### config.mk
export PLATFORM = ihp-sg13g2
export DESIGN_NAME = traffic_phase_ctrl
export DESIGN_NICKNAME = d
export VERILOG_FILES = /design/src/rtl/traffic_phase_ctrl.sv
export SDC_FILE = /design/constraint.sdc
export NUM_CORES = 1
export LEC_CHECK = 0
export ABC_CLOCK_PERIOD_IN_PS = 990
export CORE_AREA = 18 18 81 84
export DETAILED_ROUTE_END_ITERATION = 8
export DIE_AREA = 0 0 99 102
export DONT_BUFFER_PORTS = 1
export MAX_ROUTING_LAYER = Metal4
export PLACE_DENSITY_LB_ADDON = 0.05
export SYNTH_ARGS = -nofsm -noshare
export SYNTH_HDL_FRONTEND = slang
export SYNTH_SLANG_ARGS = --single-unit
### constraint.sdc
create_clock -name clk -period 0.99 [get_ports clk]
set_clock_uncertainty 0.05 [all_clocks]
set_input_delay 0.099 -clock clk [delete_from_list [all_inputs] [get_ports clk]]
set_output_delay 0.099 -clock clk [all_outputs]
set_load 0.01 [all_outputs]
### src/rtl/traffic_phase_ctrl.sv
// traffic_phase_ctrl: two-road signal controller with timed phases
// MG -> MY -> AR1 -> SG -> SY -> AR2 -> MG and registered lamp outputs.
// Pedestrian walk support is compiled in only when TRAFFIC_WALK_EN is defined.
module traffic_phase_ctrl #(
    parameter int CNT_W  = 8,
    parameter int T_GM   = 20,
    parameter int T_Y    = 4,
    parameter int T_AR   = 2,
    parameter int T_GS   = 10,
    parameter int T_WALK = 6
) (
    input  logic       clk,
    input  logic       rst_n,
    input  logic       side_req,
    input  logic       walk_req,
    output logic       r_m,
    output logic       y_m,
    output logic       g_m,
    output logic       r_s,
    output logic       y_s,
    output logic       g_s,
    output logic       walk,
    output logic [2:0] phase
);

    typedef enum logic [2:0] {
        MG  = 3'd0,
        MY  = 3'd1,
        AR1 = 3'd2,
        SG  = 3'd3,
        SY  = 3'd4,
        AR2 = 3'd5
    } phase_e;

    function automatic bit dur_ok(input int t);
        return (t >= 1) && ((longint'(t) - 64'sd1) < (64'sd1 <<< CNT_W));
    endfunction

    if (CNT_W < 1 || CNT_W > 32) begin : g_bad_cnt_w
        $error("traffic_phase_ctrl: CNT_W out of range");
    end
    if (!dur_ok(T_GM) || !dur_ok(T_Y) || !dur_ok(T_AR) || !dur_ok(T_GS) || !dur_ok(T_WALK)) begin : g_bad_dur
        $error("traffic_phase_ctrl: phase duration does not fit the timer");
    end

    localparam logic [CNT_W-1:0] LD_GM = CNT_W'(T_GM - 1);
    localparam logic [CNT_W-1:0] LD_Y  = CNT_W'(T_Y - 1);
    localparam logic [CNT_W-1:0] LD_AR = CNT_W'(T_AR - 1);
    localparam logic [CNT_W-1:0] LD_GS = CNT_W'(T_GS - 1);
    localparam logic [CNT_W-1:0] ONE   = CNT_W'(1);

    phase_e           state, state_nx;
    logic [CNT_W-1:0] timer, timer_nx;
    logic             go_req;
    logic [5:0]       lamps_nx;

    assign phase = state;

`ifdef TRAFFIC_WALK_EN
    localparam int               WALK_LEN = (T_WALK < T_GS) ? T_WALK : T_GS;
    localparam logic [CNT_W-1:0] WALK_THR = CNT_W'(T_GS - WALK_LEN);

    logic walk_pend, walk_pend_nx;
    logic walk_act, walk_act_nx;
    logic walk_nx;

    assign go_req = side_req | walk_pend | walk_req;
`else
    logic unused_walk_req;

    assign unused_walk_req = walk_req;
    assign go_req          = side_req;
    assign walk            = 1'b0;
`endif

    // Next phase and timer: timed phases leave when the timer reads zero
    always_comb begin
        state_nx = state;
        timer_nx = timer - ONE;
        case (state)
            MG: begin
                if (timer == '0) begin
                    timer_nx = '0;
                    if (go_req) begin
                        state_nx = MY;
                        timer_nx = LD_Y;
                    end
                end
            end
            MY: if (timer == '0) begin
                state_nx = AR1;
                timer_nx = LD_AR;
            end
            AR1: if (timer == '0) begin
                state_nx = SG;
                timer_nx = LD_GS;
            end
            SG: if (timer == '0) begin
                state_nx = SY;
                timer_nx = LD_Y;
            end
            SY: if (timer == '0) begin
                state_nx = AR2;
                timer_nx = LD_AR;
            end
            AR2: if (timer == '0) begin
                state_nx = MG;
                timer_nx = LD_GM;
            end
            default: begin
                state_nx = AR2;
                timer_nx = LD_AR;
            end
        endcase
    end

    // Lamp pattern {r_m, y_m, g_m, r_s, y_s, g_s} for the phase being entered
    always_comb begin
        lamps_nx = 6'b100_100;
        case (state_nx)
            MG:      lamps_nx = 6'b001_100;
            MY:      lamps_nx = 6'b010_100;
            SG:      lamps_nx = 6'b100_001;
            SY:      lamps_nx = 6'b100_010;
            default: lamps_nx = 6'b100_100;
        endcase
    end

    // Phase register with lamps registered alongside it
    always_ff @(posedge clk) begin
        if (!rst_n) begin
            state                        <= AR2;
            timer                        <= LD_AR;
            {r_m, y_m, g_m, r_s, y_s, g_s} <= 6'b100_100;
        end else begin
            state                        <= state_nx;
            timer                        <= timer_nx;
            {r_m, y_m, g_m, r_s, y_s, g_s} <= lamps_nx;
        end
    end

`ifdef TRAFFIC_WALK_EN
    // Walk request latching; the AR1->SG hand-off consumes the request, so a
    // press on that same cycle is absorbed into this visit rather than re-armed
    always_comb begin
        walk_pend_nx = walk_pend | walk_req;
        walk_act_nx  = walk_act;
        if (state == AR1 && state_nx == SG) begin
            walk_pend_nx = 1'b0;
            walk_act_nx  = walk_pend | walk_req;
        end else if (state_nx != SG) begin
            walk_act_nx = 1'b0;
        end
        walk_nx = walk_act_nx && (state_nx == SG) && (timer_nx >= WALK_THR);
    end

    // Walk state registers, cleared by reset so a pending press is dropped
    always_ff @(posedge clk) begin
        if (!rst_n) begin
            walk_pend <= 1'b0;
            walk_act  <= 1'b0;
            walk      <= 1'b0;
        end else begin
            walk_pend <= walk_pend_nx;
            walk_act  <= walk_act_nx;
            walk      <= walk_nx;
        end
    end
`endif

endmodule

==> impl_metrics.tcl, run 1 <==
set metrics [dict create \
    yosys_register_bits 17 \
    area_growth_pct 35.0 \
    grt.busiest_layer "Metal2" \
    nets 142 \
    metal4_usage_pct 0 \
    ys_types 25 \
    coreArea_sq_um 4010 \
    worst_pin_slew_ns 0.209 \
    violations "setup timing" \
    cp-start-kind "flop" \
    chipHeight_microns 102 \
    cts_buffer_depth 2 \
    postRouteAntennaNets 0 \
    cts_buffers 5 \
    rsz0062_at_grt "yes" \
    synthTopCellsByArea "dfrbpq_1 55%, nand2_1 4.8%, a21oi_1 3.0%" \
    syn-cell-area_sq_um 1500 \
    vias 698 \
    cp-end-kind "flop" \
    cts_root_buf "buf_2" \
    grtUsageTotal_pct 5.53 \
    max_freq_mhz 953 \
    grt_start_max_net_pins 7 \
    final.min_clock_period_ns 1.05 \
    tritoncts "built" \
    drv_fanout 0 \
    synthSimpleGateAreaFrac_pct 30.6 \
    synth_top_area_share_pct 55.4 \
    synthCells 87 \
    cts.sinks 17 \
    post-route-period-util_pct 106 \
    setup_tns_ns -0.204 \
    maxSlewHeadroom_pct 91.7 \
    wire_per_inst_microns 19.2 \
    hpwl_microns 1940 \
    hold_viol 0 \
    use_metal3_pct 6.65 \
    synth-main-ff-cell "dfrbpq_1" \
    synth-xor-area-share_pct 0.966 \
    antenna_cells 0 \
    seq_area_frac_synth_pct 55.4 \
    synth_top_area_cell "dfrbpq_1" \
    grt_pass1_vias 729 \
    htree_levels 2 \
    setup_violations 8 \
    n_fill_cell 243 \
    final_util_pct 50.6 \
    grt_first_pass_wirelength_microns 4160 \
    rows 17 \
    die_area_sq_um 10100 \
    drt_iter0_markers 50 \
    drc 0 \
    die_x_microns 99 \
    final_layout_size_suffix_gt1_share_pct 21.6 \
    nWellTaps 0 \
    power.total_mw 1.54 \
    grt_antenna_before_repair 0 \
    clkLatencyLatePin_ns 0.20 \
    boundaryPins 14 \
    cellPowerDensity_nw_per_um2 762 \
    hold_path.class "in -> reg" \
    initial_core_util_pct 37.5 \
    overflow 0 \
    drv_cap 0 \
    synth_compound_area_share_pct 8.94 \
    leakagePower_nw 133 \
    holdWs_ns 0.00935 \
    synth.most_common_cell "dfrbpq_1" \
    muxShareOfSynthArea_pct 1.21 \
    dpl_worst_slack_ns -0.0534 \
    yosys_warnings 1 \
    cp.required_ns 1.02 \
    slew_viol_final 0 \
    fin_ws_ns -0.0591 \
    clk_pin_slew_ns 0.05 \
    status "finished with violations" \
    critPathKind "reg -> reg" \
    cp.arrival_ns 1.08 \
    synthTopCellsByCount "17 x dfrbpq_1, 10 x nand2_1, 6 x nor2_1" \
    synth_comb_area_leader "simple AND/OR/NAND/NOR gates" \
    synth.avg_cell_area_sq_um 17.3 \
    routed_wl_microns 2670 \
    metal2_usage_pct 9.64 \
    crit_path_max_fanout 4 \
    port_buffers 0 \
    first_pass_iters 4 \
    viasPerCell 5.02 \
    ir_drop_uv 4250 \
    gp_congestion 0.569 \
]
==> routing by layer <==
metal | part of all wire, % | routed length [microns] | vias up
Metal1 | - | - | 404
Metal2 | 56 | 1510 | 290
Metal3 | 43 | 1160 | 4
Metal5 | 0 | 0 | -
Metal4 | 0.30 | 8 | 0
==> report_power, final <==
group	internal, mW	switching [mW]
clock network	0.109	0.158
registers	0.979	0.0292
logic	0.135	0.135
==> cell usage in the layout (no fill, tap or decap), drive strengths merged, types with 3 or more instances in the layout <==
master	n
and2	3
inv	7
nor4	6
o21ai	5
a21oi	5
nor2	6
buf	32
dfrbpq	17
nand3	5
tiehi	17
or2	6
a221oi	3
nor3	3
nand2	11
==> worst max-delay path: stages, from the launching register on <==
cell and delay [ns]:
dfrbpq_2 0.20, nor4_2 0.22, buf_1 0.13, nand2_2 0.07
nor4_1 0.14, or2_1 0.11
==> state kept, by name, summed over array words and instances, names as in the netlist <==
| name | flops |
|---|---|
| y_s | 1 |
| y_m | 1 |
| g_m | 1 |
| r_m | 1 |
| phase | 3 |
| r_s | 1 |
| g_s | 1 |
| timer | 8 |
==> cells by family after synthesis <==
group | Yosys count
compound gates | 13
xor+xnor | 1
other cells | 2
mux | 1
flops | 17
buf+inv | 5
simple gates | 48
==> cell type report <==
type / instances / area (sq um) / area share, %
timing repair buffer: 29 / 290 / 14.3
sequential: 17 / 838 / 41.3
clock buffer: 5 / 45.4 / 2.24
inverter: 4 / 21.8 / 1.07
tie: 18 / 131 / 6.44
clock inverter: 3 / 16.3 / 0.805
multi-input combinational: 63 / 686 / 33.8
==> stage by stage <==
step / instance area [sq um] / cells
after floorplan: 1630 / 103
after global placement: 1800 / 125
after detailed placement: 1800 / 125
after CTS: 1930 / 137
after global routing: 2030 / 139
final: 2030 / 139
==> worst paths after layout <==
| check | startpoint | to | slack (ns) | depth (start not counted) |
|---|---|---|---|---|
| worst min-delay path | rst_n | g_s | 0.009 | 2 |
| worst max-delay path | timer[6] | timer[1] | -0.06 | 5 |
| worst min register to register | timer[3] | timer[3] | 0.30 | 2 |
| worst max register to register | timer[6] | timer[1] | -0.06 | 5 |
==> timing repair <==
action,CTS,global route
hold buffers,2,0
gates resized for setup,6,13
endpoints found under the hold margin,2,0
setup buffers,2,2
pin swaps,9,9
endpoints found under the setup margin,14,17
(Power assumes the default switching activity.)
==> run 2, diff against run 1 <==
--- a/config.mk
+++ b/config.mk
@@ -12,6 +12,7 @@
 export DONT_BUFFER_PORTS = 1
 export MAX_ROUTING_LAYER = Metal4
 export PLACE_DENSITY_LB_ADDON = 0.05
+export REMOVE_ABC_BUFFERS = 1
 export SYNTH_ARGS = -nofsm -noshare
 export SYNTH_HDL_FRONTEND = slang
 export SYNTH_SLANG_ARGS = --single-unit
==> run 2 against run 1 <==
The flow still finishes with violations (setup timing). Clock-buffer cell count unchanged. Sequential power about the same. Critical path depth unchanged. Routed wire length down 1.6%. Sequential share of layout area up 1.3 points. Via count up 3.3%. Worst setup slack better by 0.018 ns. Cell count down 2.9%. Core utilization down 1.6 points. Worst hold slack worse by 0.0049 ns. Die area unchanged. Largest power group unchanged.
==> impl_metrics.tcl, run 2 (same netlist as run 1, synthesis figures left out) <==
set metrics [dict create \
    grt_start_max_net_pins 8 \
    crit_path_start "timer[1]" \
    cts_buffer_depth 2 \
    slew_viol_final 0 \
    cts.sinks 17 \
    status "finished with violations" \
    n_fill_cell 249 \
    grt_antenna_before_repair 0 \
    leakagePower_nw 135 \
    drc 0 \
    routed_wl_microns 2630 \
    rrSetupSlack_ns -0.04 \
    area_growth_pct 30.7 \
    htree_levels 2 \
    cellPowerDensity_nw_per_um2 779 \
    critPathKind "reg -> reg" \
    nets 138 \
    grt_first_pass_wirelength_microns 4370 \
    overflow 0 \
    whs_path_depth 2 \
    maxSlewHeadroom_pct 92.4 \
    wl_metal2_microns 1430 \
    crit_path_max_fanout 4 \
    first_pass_iters 5 \
    chipHeight_microns 102 \
    cts_buffers 5 \
    die_x_microns 99 \
    port_buffers 0 \
    gp_congestion 0.569 \
    wl_metal3_microns 1140 \
    initial_core_util_pct 37.5 \
    r2r-start "timer[1]" \
    boundaryPins 14 \
    dr_wl_metal4_microns 57 \
    postLayoutCellArea_sq_um 1960 \
    hold_path.class "in -> reg" \
    max_freq_mhz 969 \
    place_area_sq_um 1800 \
    hold_viol 0 \
    cts_root_buf "buf_2" \
    fin_ws_ns -0.0415 \
    final_layout_size_suffix_gt1_share_pct 20.0 \
    die_area_sq_um 10100 \
    cp-start-kind "flop" \
    setup_violations 6 \
    rows 17 \
    ir_drop_uv 5530 \
    wire_per_inst_microns 19.5 \
    final.min_clock_period_ns 1.03 \
    final_common_cell "buf_1" \
    dpl.cell_count 126 \
    nWellTaps 0 \
    post-route-period-util_pct 104 \
    worstHoldEndpoint "timer[0]" \
    holdCritStartpoint "side_req" \
    drt_iter0_markers 31 \
    viasPerCell 5.34 \
    r2r-end "timer[1]" \
    drv_fanout 0 \
    drv_cap 0 \
    cp.arrival_ns 1.07 \
    cp-end-kind "flop" \
    reg2reg_depth 5 \
    largest-register "timer" \
    vias 721 \
    postRouteAntennaNets 0 \
    cp.required_ns 1.02 \
    antenna_cells 0 \
    hpwl_microns 2020 \
    grt_pass1_vias 743 \
    rsz0062_at_grt "yes" \
    power.total_mw 1.53 \
    clkLatencyLatePin_ns 0.20 \
    largest_register_ffs 8 \
    tritoncts "built" \
    instances_no_fill 135 \
    grtUsageTotal_pct 5.75 \
    violations "setup timing" \
    most-common-layout-cells "19 x buf_1, 17 x tiehi, 15 x dfrbpq_1, 8 x nand2_1" \
    clk_pin_slew_ns 0.05 \
    coreArea_sq_um 4010 \
    worst_pin_slew_ns 0.190 \
]
==> run 2: changes by cell type in the layout (fill, tap and decap cells not counted), sizes merged <==
cell         delta
buf             -3
dlygate4sd3     -1
==> run 2: what timing repair did <==
| item | in CTS | in global routing |
|---|---|---|
| resized for setup | 7 | 9 |
| endpoints found under the hold margin | 2 | 0 |
| gates cloned | 0 | 0 |
| setup buffers | 1 | 0 |
| endpoints found under the setup margin | 15 | 17 |
| hold buffers | 1 | 0 |
| pin swaps | 8 | 8 |
==> run 2: layout make-up <==
type                            instances  area, sq um  share of cell area [%]
Sequential cell                        17          836                    42.6
Multi-Input combinational cell         63          679                    34.6
Timing Repair Buffer                   25          234                    11.9
Tie cell                               18          131                    6.65
Clock buffer                            5         45.4                    2.31
Inverter                                4         21.8                    1.11
Clock inverter                          3         16.3                   0.832
==> run 2: stage by stage <==
step | util (%) | TNS [ns] | hold WS (ns) | setup slack [ns]
6_report | 49.0 | -0.118 | 0.00443 | -0.0415
3_5_place_dp | 44.8 | -0.337 | 0.137 | -0.0589
2_1_floorplan | - | -0.0158 | 0.130 | -0.0158
4_1_cts | 47.7 | -0.166 | 0.00109 | -0.0341
3_3_place_gp | 44.8 | -0.0973 | 0.135 | -0.0240
5_1_grt | 49.0 | -1.11 | 0.00623 | -0.106
==> run 2: report_power, final <==
| part | switching (mW) | internal [mW] |
|---|---|---|
| logic | 0.129 | 0.118 |
| clock network | 0.164 | 0.109 |
| registers | 0.0313 | 0.979 |
==> run 2: critical path, stage by stage (launching register included) <==
cell and delay (ns):
dfrbpq_2 0.20, nor4_2 0.20, buf_2 0.14, and2_2 0.13
a221oi_1 0.08, or2_1 0.12
==> run 2: worst max path at each step <==
stage / end / slack (ns)
after floorplan: timer[6] / -0.02
after global placement: r_s / -0.02
after detailed placement: timer[6] / -0.06
after CTS: r_m / -0.03
after global routing: r_m / -0.11
final: timer[1] / -0.04
==> run 2: routing by layer <==
| metal | track usage, % | vias to the layer above | part of all wire [%] |
|---|---|---|---|
| Metal3 | 6.84 | 12 | 43 |
| Metal5 | - | - | 0 |
| Metal1 | - | 396 | - |
| Metal4 | 0 | 0 | 2.2 |
| Metal2 | 10.1 | 313 | 55 |
==> run 3, diff against run 2 <==
--- a/config.mk
+++ b/config.mk
@@ -10,8 +10,7 @@
 export DETAILED_ROUTE_END_ITERATION = 8
 export DIE_AREA = 0 0 99 102
 export DONT_BUFFER_PORTS = 1
-export MAX_ROUTING_LAYER = Metal4
-export PLACE_DENSITY_LB_ADDON = 0.05
+export PLACE_DENSITY_LB_ADDON = 0.1
 export REMOVE_ABC_BUFFERS = 1
 export SYNTH_ARGS = -nofsm -noshare
 export SYNTH_HDL_FRONTEND = slang
==> run 3 against run 2 <==
The run still ends with setup timing unresolved. Clock-buffer cell count did not move. Fmax grew 1.6%. Global-route usage decreased by 1.8 points. Power increased by 1.1%. Non-clock buffer count is 6 higher. Design area grew 4.3%. Die area did not move. Largest cell class unchanged. Cell count is 4.4% higher. Critical endpoint is now r_m. Sequential power about the same. Flip-flop and latch count did not move. First-iteration DRC count is 32% higher.
==> impl_metrics.tcl, run 3 (same netlist as run 1, synthesis figures left out) <==
set metrics [dict create \
    status "finished with violations" \
    violations "setup timing" \
    final_common_cell "buf_1" \
    grt_start_max_net_pins 8 \
    dr_wl_metal4_microns 73 \
    wire_per_inst_microns 19.6 \
    nets 144 \
    boundaryPins 14 \
    rsz0062_at_grt "yes" \
    tritoncts "built" \
    vias 738 \
    final.min_clock_period_ns 1.01 \
    clk_pin_slew_ns 0.06 \
    cts_buffers 5 \
    r2r-start "timer[0]" \
    cp-start-kind "flop" \
    most-common-layout-cells "22 x buf_1, 17 x tiehi, 13 x dfrbpq_1, 8 x nand2_1, 8 x buf_2" \
    crit_buf_inv 2 \
    cp-end-kind "flop" \
    worstHoldEndpoint "g_m" \
    holdWs_ns 0.0420 \
    max_freq_mhz 985 \
    grt_pass1_vias 727 \
    wl_metal3_microns 1180 \
    cts.sinks 17 \
    leakagePower_nw 129 \
    largest_register_ffs 8 \
    reg2reg_depth 6 \
    postRouteAntennaNets 0 \
    instances_no_fill 141 \
    slew_viol_final 0 \
    crit_path_start "timer[0]" \
    drc 0 \
    viasPerCell 5.23 \
    area_growth_pct 36.4 \
    die_x_microns 99 \
    seq_area_sq_um 840 \
    place_area_sq_um 1800 \
    hpwl_microns 1940 \
    drv_fanout 0 \
    cts_buffer_depth 2 \
    whs_path_depth 4 \
    cpLargestDelayFamily "simple AND/OR/NAND/NOR gates" \
    cellPowerDensity_nw_per_um2 755 \
    rrSetupSlack_ns -0.02 \
    gp_congestion 0.468 \
    largest-register "timer" \
    power.total_mw 1.55 \
    nWellTaps 0 \
    fin_ws_ns -0.0249 \
    initial_core_util_pct 37.5 \
    r2r-end "r_m" \
    slowest_delay_ns 0.20 \
    critPathKind "reg -> reg" \
    coreArea_sq_um 4010 \
    n_fill_cell 248 \
    overflow 0 \
    cp.required_ns 1.02 \
    postLayoutCellArea_sq_um 2050 \
    setup_tns_ns -0.0999 \
    holdCritStartpoint "rst_n" \
    port_buffers 0 \
    routed_wl_microns 2770 \
    rows 17 \
    first_pass_iters 4 \
    drv_cap 0 \
    ir_drop_uv 4500 \
    final_layout_size_suffix_gt1_share_pct 22.0 \
    wl_metal2_microns 1510 \
    grtUsageTotal_pct 3.91 \
    critPathSlowestCell "dfrbpq_2" \
    die_area_sq_um 10100 \
    cts_root_buf "buf_2" \
    htree_levels 2 \
    antenna_cells 0 \
    post-route-period-util_pct 103 \
    chipHeight_microns 102 \
    setup_violations 7 \
    hold_viol 0 \
    top_layer_used "Metal4" \
    drt_iter0_markers 41 \
    clkLatencyLatePin_ns 0.20 \
    maxSlewHeadroom_pct 92.5 \
    hold_path.class "in -> reg" \
    worst_pin_slew_ns 0.187 \
    crit_path_max_fanout 6 \
    grt_first_pass_wirelength_microns 4070 \
    multi_input_area_sq_um 689 \
    cp.arrival_ns 1.04 \
    crit_chain "nor4_2 -> buf_2 -> nand3_1 -> buf_4 -> nand2_2 -> nand3b_1" \
    dpl.cell_count 127 \
    grt_antenna_before_repair 0 \
]
## run 3: changes by cell type in the layout (fill, tap and decap cells not counted), moves of 2 or more
cell | before | now
dfrbpq_2 | 2 | 4
nor4_2 | 3 | 5
dfrbpq_1 | 15 | 13
buf_1 | 19 | 22
nor4_1 | 3 | 1
## run 3: repair_timing
item | CTS | global route
setup buffers | 0 | 4
setup endpoints to repair | 15 | 16
hold buffers | 2 | 0
pin swaps | 7 | 10
resized for setup | 11 | 11
endpoints found under the hold margin | 3 | 0
## run 3: layout make-up
class                      count  area share (%)
clock inverter                 3           0.797
sequential                    17            41.0
tie                           18            6.38
inverter                       4            1.06
clock buffer                   5            2.21
multi-input combinational     63            33.7
timing repair buffer          31            14.9
## run 3: power by group
part	switching, mW	internal, mW
combinational	0.137	0.133
clock	0.157	0.109
sequential	0.0286	0.981
## run 3: tightest hold or removal path: cells and delay by family
family	cells	cell delay (ns)
AND/OR/NAND/NOR	1	0.04
AO/OA/AOI/OAI	2	0.08
buffers and inverters	1	0.04
## run 3: worst max-delay path by stage
stage          endpoint  slack, ns  cells past startpoint
5_1_grt        phase[2]      -0.13                      6
2_1_floorplan  timer[6]      -0.02                      4
4_1_cts        timer[1]      -0.04                      5
3_3_place_gp   timer[6]      -0.04                      4
6_report            r_m      -0.02                      6
3_5_place_dp   timer[6]      -0.05                      4
## run 3: layer usage
layer   global-route usage, %  vias to the layer above
Metal1                      -                      406
Metal2                   9.17                      320
Metal3                   6.69                       12
Metal4                      0                        0
Metal5                      0                        -
## run 3: stage by stage
stage	setup slack [ns]	utilization, %
6_report	-0.0249	51.1
5_1_grt	-0.133	51.1
4_1_cts	-0.0431	48.4
3_5_place_dp	-0.0510	44.9
3_3_place_gp	-0.0369	44.9
2_1_floorplan	-0.0158	-
